$ cat src/rtl/gray_decoder_if.sv
// Sample bus between a gray-code source and gray_decoder.
// The source drives Valid/Gray and observes the decoded status.
interface gray_decoder_if #(parameter int WIDTH = 3);
   logic             Valid;
   logic [WIDTH-1:0] Gray;
   logic [WIDTH-1:0] Binary;
   logic             Step;
   logic             Overflow;
   logic [7:0]       WrapCount;
   logic             Error;

   modport master (output Valid, Gray,
                   input  Binary, Step, Overflow, WrapCount, Error);
   modport slave  (input  Valid, Gray,
                   output Binary, Step, Overflow, WrapCount, Error);
endinterface

$ cat src/rtl/gray_decoder.sv
// Receive-side gray-to-binary decoder. Tracks a forward-only gray counter,
// flags illegal transitions and counts wraps with a saturating counter.
module gray_decoder #(parameter int WIDTH = 3) (
   input logic           Clk,
   input logic           Reset,
   gray_decoder_if.slave bus
);
   localparam logic [1:0] IDLE  = 2'd0;
   localparam logic [1:0] TRACK = 2'd1;
   localparam logic [1:0] ERR   = 2'd2;

   logic [1:0]       state;
   logic [WIDTH-1:0] nb, binary_q, bin_inc;
   logic             step_q, ovf_q, err_q;
   logic [7:0]       wrap_q;

   // Each binary bit is the XOR of all gray bits at or above it.
   always_comb begin
      nb = '0;
      nb[WIDTH-1] = bus.Gray[WIDTH-1];
      for (int i = WIDTH-2; i >= 0; i--)
         nb[i] = nb[i+1] ^ bus.Gray[i];
   end

   assign bin_inc = binary_q + 1'b1;

   always_ff @(posedge Clk) begin
      if (!Reset) begin
         state    <= IDLE;
         binary_q <= '0;
         step_q   <= 1'b0;
         ovf_q    <= 1'b0;
         wrap_q   <= '0;
         err_q    <= 1'b0;
      end else begin
         step_q <= 1'b0;
         case (state)
            IDLE: if (bus.Valid) begin
               binary_q <= nb;
               state    <= TRACK;
            end
            TRACK: if (bus.Valid && nb != binary_q) begin
               if (nb == bin_inc) begin
                  binary_q <= nb;
                  step_q   <= 1'b1;
                  // A forward step out of all-ones can only land on zero.
                  if (binary_q == '1) begin
                     ovf_q <= 1'b1;
                     if (wrap_q != 8'hFF) wrap_q <= wrap_q + 8'd1;
                  end
               end else begin
                  err_q <= 1'b1;
                  state <= ERR;
               end
            end
            default: state <= state;
         endcase
      end
   end

   assign bus.Binary    = binary_q;
   assign bus.Step      = step_q;
   assign bus.Overflow  = ovf_q;
   assign bus.WrapCount = wrap_q;
   assign bus.Error     = err_q;
endmodule

$ cat src/flat_wrapper.sv
// flat-port wrapper written by rule: the top's interface ports become plain ports
module gray_decoder_flat 
#(parameter int WIDTH = 3)
  (Clk, Reset, bus_Valid, bus_Gray, bus_Binary, bus_Step, bus_Overflow, bus_WrapCount, bus_Error);
  gray_decoder_if #(.WIDTH(WIDTH)) bus_i ();
  input logic Clk;
  input logic Reset;
  input wire logic [$bits(bus_i.Valid)-1:0] bus_Valid;
  input wire logic [$bits(bus_i.Gray)-1:0] bus_Gray;
  output wire logic [$bits(bus_i.Binary)-1:0] bus_Binary;
  output wire logic [$bits(bus_i.Step)-1:0] bus_Step;
  output wire logic [$bits(bus_i.Overflow)-1:0] bus_Overflow;
  output wire logic [$bits(bus_i.WrapCount)-1:0] bus_WrapCount;
  output wire logic [$bits(bus_i.Error)-1:0] bus_Error;
  assign bus_i.Valid = bus_Valid;
  assign bus_i.Gray = bus_Gray;
  assign bus_Binary = bus_i.Binary;
  assign bus_Step = bus_i.Step;
  assign bus_Overflow = bus_i.Overflow;
  assign bus_WrapCount = bus_i.WrapCount;
  assign bus_Error = bus_i.Error;
  gray_decoder #(.WIDTH(WIDTH)) u_core (.Clk(Clk), .Reset(Reset), .bus(bus_i));
endmodule
$ cat config.mk
export PLATFORM = asap7
export DESIGN_NAME = gray_decoder_flat
export DESIGN_NICKNAME = d
export VERILOG_FILES = /design/src/rtl/gray_decoder_if.sv /design/src/rtl/gray_decoder.sv /design/src/flat_wrapper.sv
export SDC_FILE = /design/constraint.sdc
export NUM_CORES = 1
export LEC_CHECK = 0
export BUFFER_PORTS_ARGS = -buffer_cell BUFx2_ASAP7_75t_R
export CORE_ASPECT_RATIO = 1.4
export CORE_MARGIN = 0.75
export CORE_UTILIZATION = 34
export CORNER = TC
export DETAILED_ROUTE_END_ITERATION = 6
export GPL_ROUTABILITY_DRIVEN = 0
export GPL_TIMING_DRIVEN = 1
export PLACE_DENSITY_LB_ADDON = 0.3
export SLEW_MARGIN = 20
export SYNTH_ARGS = -nofsm -noshare
export SYNTH_HDL_FRONTEND = slang
export SYNTH_SLANG_ARGS = --single-unit
$ cat constraint.sdc
# times in ps, capacitances in fF
create_clock -name Clk -period 370 [get_ports Clk]
set_clock_uncertainty 20 [all_clocks]
set_input_delay 0 -clock Clk [delete_from_list [all_inputs] [get_ports Clk]]
set_output_delay 0 -clock Clk [all_outputs]
set_load 2 [all_outputs]
==> run_results.csv <==
group,metric,value,unit
layout,design.final.nets,148,
min_path,worst_hold_startpoint,"bus_Gray[1]",
grt,vias_in_the_first_global_route,1045,
grt,grtUsagem3,12.2,%
grt,globalRouteTotalUtil,5.35,%
setup_path,critical_path.reg2reg.startpoint,"u_core.bus.Binary[0]",
grt,grt_start_max_net_pins,11,
sta,worst_slew_margin_rel,75.1,%
status,outcome,"finished, final reports clean",
placement,preCtsSetupSlack,39.9,ps
floorplan,die_y,9.02,µm
cts,numCtsBuffers,3,
cts,clockBufferDepth,2,
grt,grtUsagem4,0.991,%
layout,most-common-layout-cells,"BUFx2_ASAP7_75t_R, INVx1_ASAP7_75t_R, DFFHQNx1_ASAP7_75t_R",
synthesis,synth.yosys.warnings,1,
layout,drive_above_1_share,39.0,%
floorplan,design.core.area,39.0,µm²
placement,numPortBuffers,19,
setup_path,ff2ff_path_depth,6,
sta,setup_tns,0,ps
synthesis,syn_area_per_cell,0.121,µm²
flow_run,timing.max_cap.violations,0,
drt,vias,1032,
synthesis,synth.top_cells.by_area,"DFFHQNx1_ASAP7_75t_R, INVx1_ASAP7_75t_R, OR3x1_ASAP7_75t_R, AND5x1_ASAP7_75t_R, AND2x2_ASAP7_75t_R",
drt,number_of_violations_reported_at_the_end_of_detailed_routing_iteration_0,9,
drt,vias_per_cell,5.29,
min_path,min_delay_path_class,"in -> reg",
drt,wl_per_cell,1.28,µm
layout,antenna_cells,0,
cts,tritoncts,"done",
cts,cts-resized-gates,0,
drt,residual_drc,0,
cts,clk_latency,45,ps
cts,cts-htree-levels,1,
sta,worst_slack,35.9,ps
power,power.density,6410,nW/µm²
synthesis,netlist.area_leader.share,34.0,%
sta,worst_slew_pin_slew,79.6,ps
grt,grtUsagem2,9.86,%
sta,final_period_minus_worst_setup_slack,334,ps
placement,place.detailed.hpwl,194,µm
synthesis,mappedNetlistNets,119,
drt,drt-pass1-iter-count,2,
synthesis,syn_area,13.7,µm²
cts,cts_sinks,16,
synthesis,synth_register_bits,16,
synthesis,post-synth-top-area-cell,"DFFHQNx1_ASAP7_75t_R",
sta,report.final.setup_viol,0,
setup_path,path_class,"reg -> reg",
floorplan,number_of_cell_rows,27,
sta,layout_worst_path_cycle_share,90.3,%
floorplan,die_area,61.9,µm²
layout,layout_commonest_cell,"BUFx2_ASAP7_75t_R",
setup_path,path_max_fanout,8,
floorplan,die_w,6.87,µm
setup_path,crit-reg2reg-capture,"u_core.bus.WrapCount[6]",
min_path,holdPathEnd,"u_core.bus.Binary[1]",
sta,final_max_slew_viol_count,0,
setup_path,type_of_destination_of_the_critical_path,"flop",
setup_path,crit_arrival,356,ps
floorplan,initial_core_util,35.2,%
sta,hold_violations,0,
synthesis,synth_cells,113,
cts,buffer_type_at_the_clock_tree_root,"BUFx2_ASAP7_75t_R",
layout,area.growth.synth_to_final,26.1,%
drt,antenna_violating_nets_post_route,0,
floorplan,pin_count,20,
power,ir_drop,0.00207,V
grt,grt_overflow,0,
synthesis,ys_types,29,
power,static-leakage-power,14.4,nW
setup_path,crit_path_start_kind,"flop",
min_path,cell_count_of_the_worst_hold_path,3,
sta,grt_setup_unrepaired,"false",
sta,max_freq,2990,MHz
grt,grt-busiest-layer,"M3",
drt,detail_route.wirelength,249,µm
synthesis,yosysSeqAreaShare,34.0,%
setup_path,reg2reg_setup_slack,36,ps
grt,grt_pass1_wl,427,µm
cts,path_clk_slew,30,ps
setup_path,critical_path_required,392,ps
[what timing repair did]
item | in CTS | in global routing
endpoints found under the hold margin | 16 | 0
setup buffers | 0 | 0
hold buffers | 9 | 0
[state kept, by name, indices dropped and copies added, names as in the netlist]
name                  cells
u_core.bus.Binary         3
u_core.bus.Error          1
u_core.bus.Overflow       1
u_core.bus.Step           1
u_core.bus.WrapCount      8
u_core.state              2
[cells by family after synthesis]
group	synth area share, %
xor+xnor	5.95
flops	34.0
simple gates	31.0
compound gates	19.3
buf+inv	9.67
[how the worst max path moves through the flow]
| stage | from | endpoint | cells after the start |
|---|---|---|---|
| 3_3_place_gp | u_core.bus.Binary[0] | u_core.bus.WrapCount[6] | 6 |
| 4_1_cts | u_core.bus.Binary[0] | u_core.bus.WrapCount[6] | 6 |
| 2_1_floorplan | u_core.bus.Binary[0] | u_core.bus.WrapCount[6] | 7 |
| 3_5_place_dp | u_core.bus.Binary[0] | u_core.bus.WrapCount[6] | 6 |
| 5_1_grt | u_core.bus.Binary[0] | u_core.bus.WrapCount[6] | 6 |
| 6_report | u_core.bus.Binary[0] | u_core.bus.WrapCount[6] | 6 |
[power by group]
| part | switching [mW] | internal [mW] | total (mW) |
|---|---|---|---|
| clock network | 0.0169 | 0.0133 | 0.0302 |
| registers | 0.00293 | 0.0537 | 0.0567 |
| logic | 0.0119 | 0.0121 | 0.0240 |
[critical path, cell delays in order (launching register included)]
cell and delay [ps]:
DFFHQNx1_ASAP7_75t_R 77, XOR2x1_ASAP7_75t_R 34, AND3x1_ASAP7_75t_R 33, OAI21x1_ASAP7_75t_R 17, OR5x1_ASAP7_75t_R 74, OR3x1_ASAP7_75t_R 41, OA211x2_ASAP7_75t_R 33
[Yosys cell counts]
master / n
INVx1_ASAP7_75t_R: 20
DFFHQNx1_ASAP7_75t_R: 16
OR3x1_ASAP7_75t_R: 8
AND2x2_ASAP7_75t_R: 6
AND3x1_ASAP7_75t_R: 6
AO21x1_ASAP7_75t_R: 6
NOR2x1_ASAP7_75t_R: 6
AND5x1_ASAP7_75t_R: 5
NAND2x1_ASAP7_75t_R: 5
OA21x2_ASAP7_75t_R: 5
OAI21x1_ASAP7_75t_R: 4
BUFx2_ASAP7_75t_R: 3
OA211x2_ASAP7_75t_R: 3
XOR2x2_ASAP7_75t_R: 3
OR2x2_ASAP7_75t_R: 2
OR4x1_ASAP7_75t_R: 2
AO221x1_ASAP7_75t_R: 1
AO22x1_ASAP7_75t_R: 1
AO31x2_ASAP7_75t_R: 1
AOI211x1_ASAP7_75t_R: 1
AOI21x1_ASAP7_75t_R: 1
BUFx3_ASAP7_75t_R: 1
BUFx6f_ASAP7_75t_R: 1
NAND3x1_ASAP7_75t_R: 1
NOR2x2_ASAP7_75t_R: 1
NOR3x1_ASAP7_75t_R: 1
OR5x1_ASAP7_75t_R: 1
XNOR2x2_ASAP7_75t_R: 1
XOR2x1_ASAP7_75t_R: 1
[routing by layer]
layer,wire length [µm],share of wire [%]
M3,134,54
M5,9,3.6
M2,91,37
M4,14,5.6
M6,0,0
M7,0,0
[through the flow]
stage / power (mW) / instances / area (µm²) / util [%] / hold WS, ps
finish: 0.111 / 195 / 17.3 / 44.4 / 4.13
global route: 0.114 / 195 / 17.3 / 44.4 / 4.61
CTS: 0.112 / 195 / 17.3 / 44.4 / 3.90
detailed placement: 0.0815 / 182 / 16.3 / 41.9 / 24.3
global placement: 0.0814 / 182 / 16.3 / 41.9 / 24.2
floorplan: 0.0772 / 113 / 13.7 / - / -13.8
[layout make-up]
type	instances	area, µm²
Fill cell	230	21.7
Clock buffer	4	0.335
Timing Repair Buffer	29	2.13
Sequential cell	16	4.67
Inverter	20	0.875
Tap cell	54	1.57
Multi-Input combinational cell	72	7.73
Power figures use the tool's default switching activity.
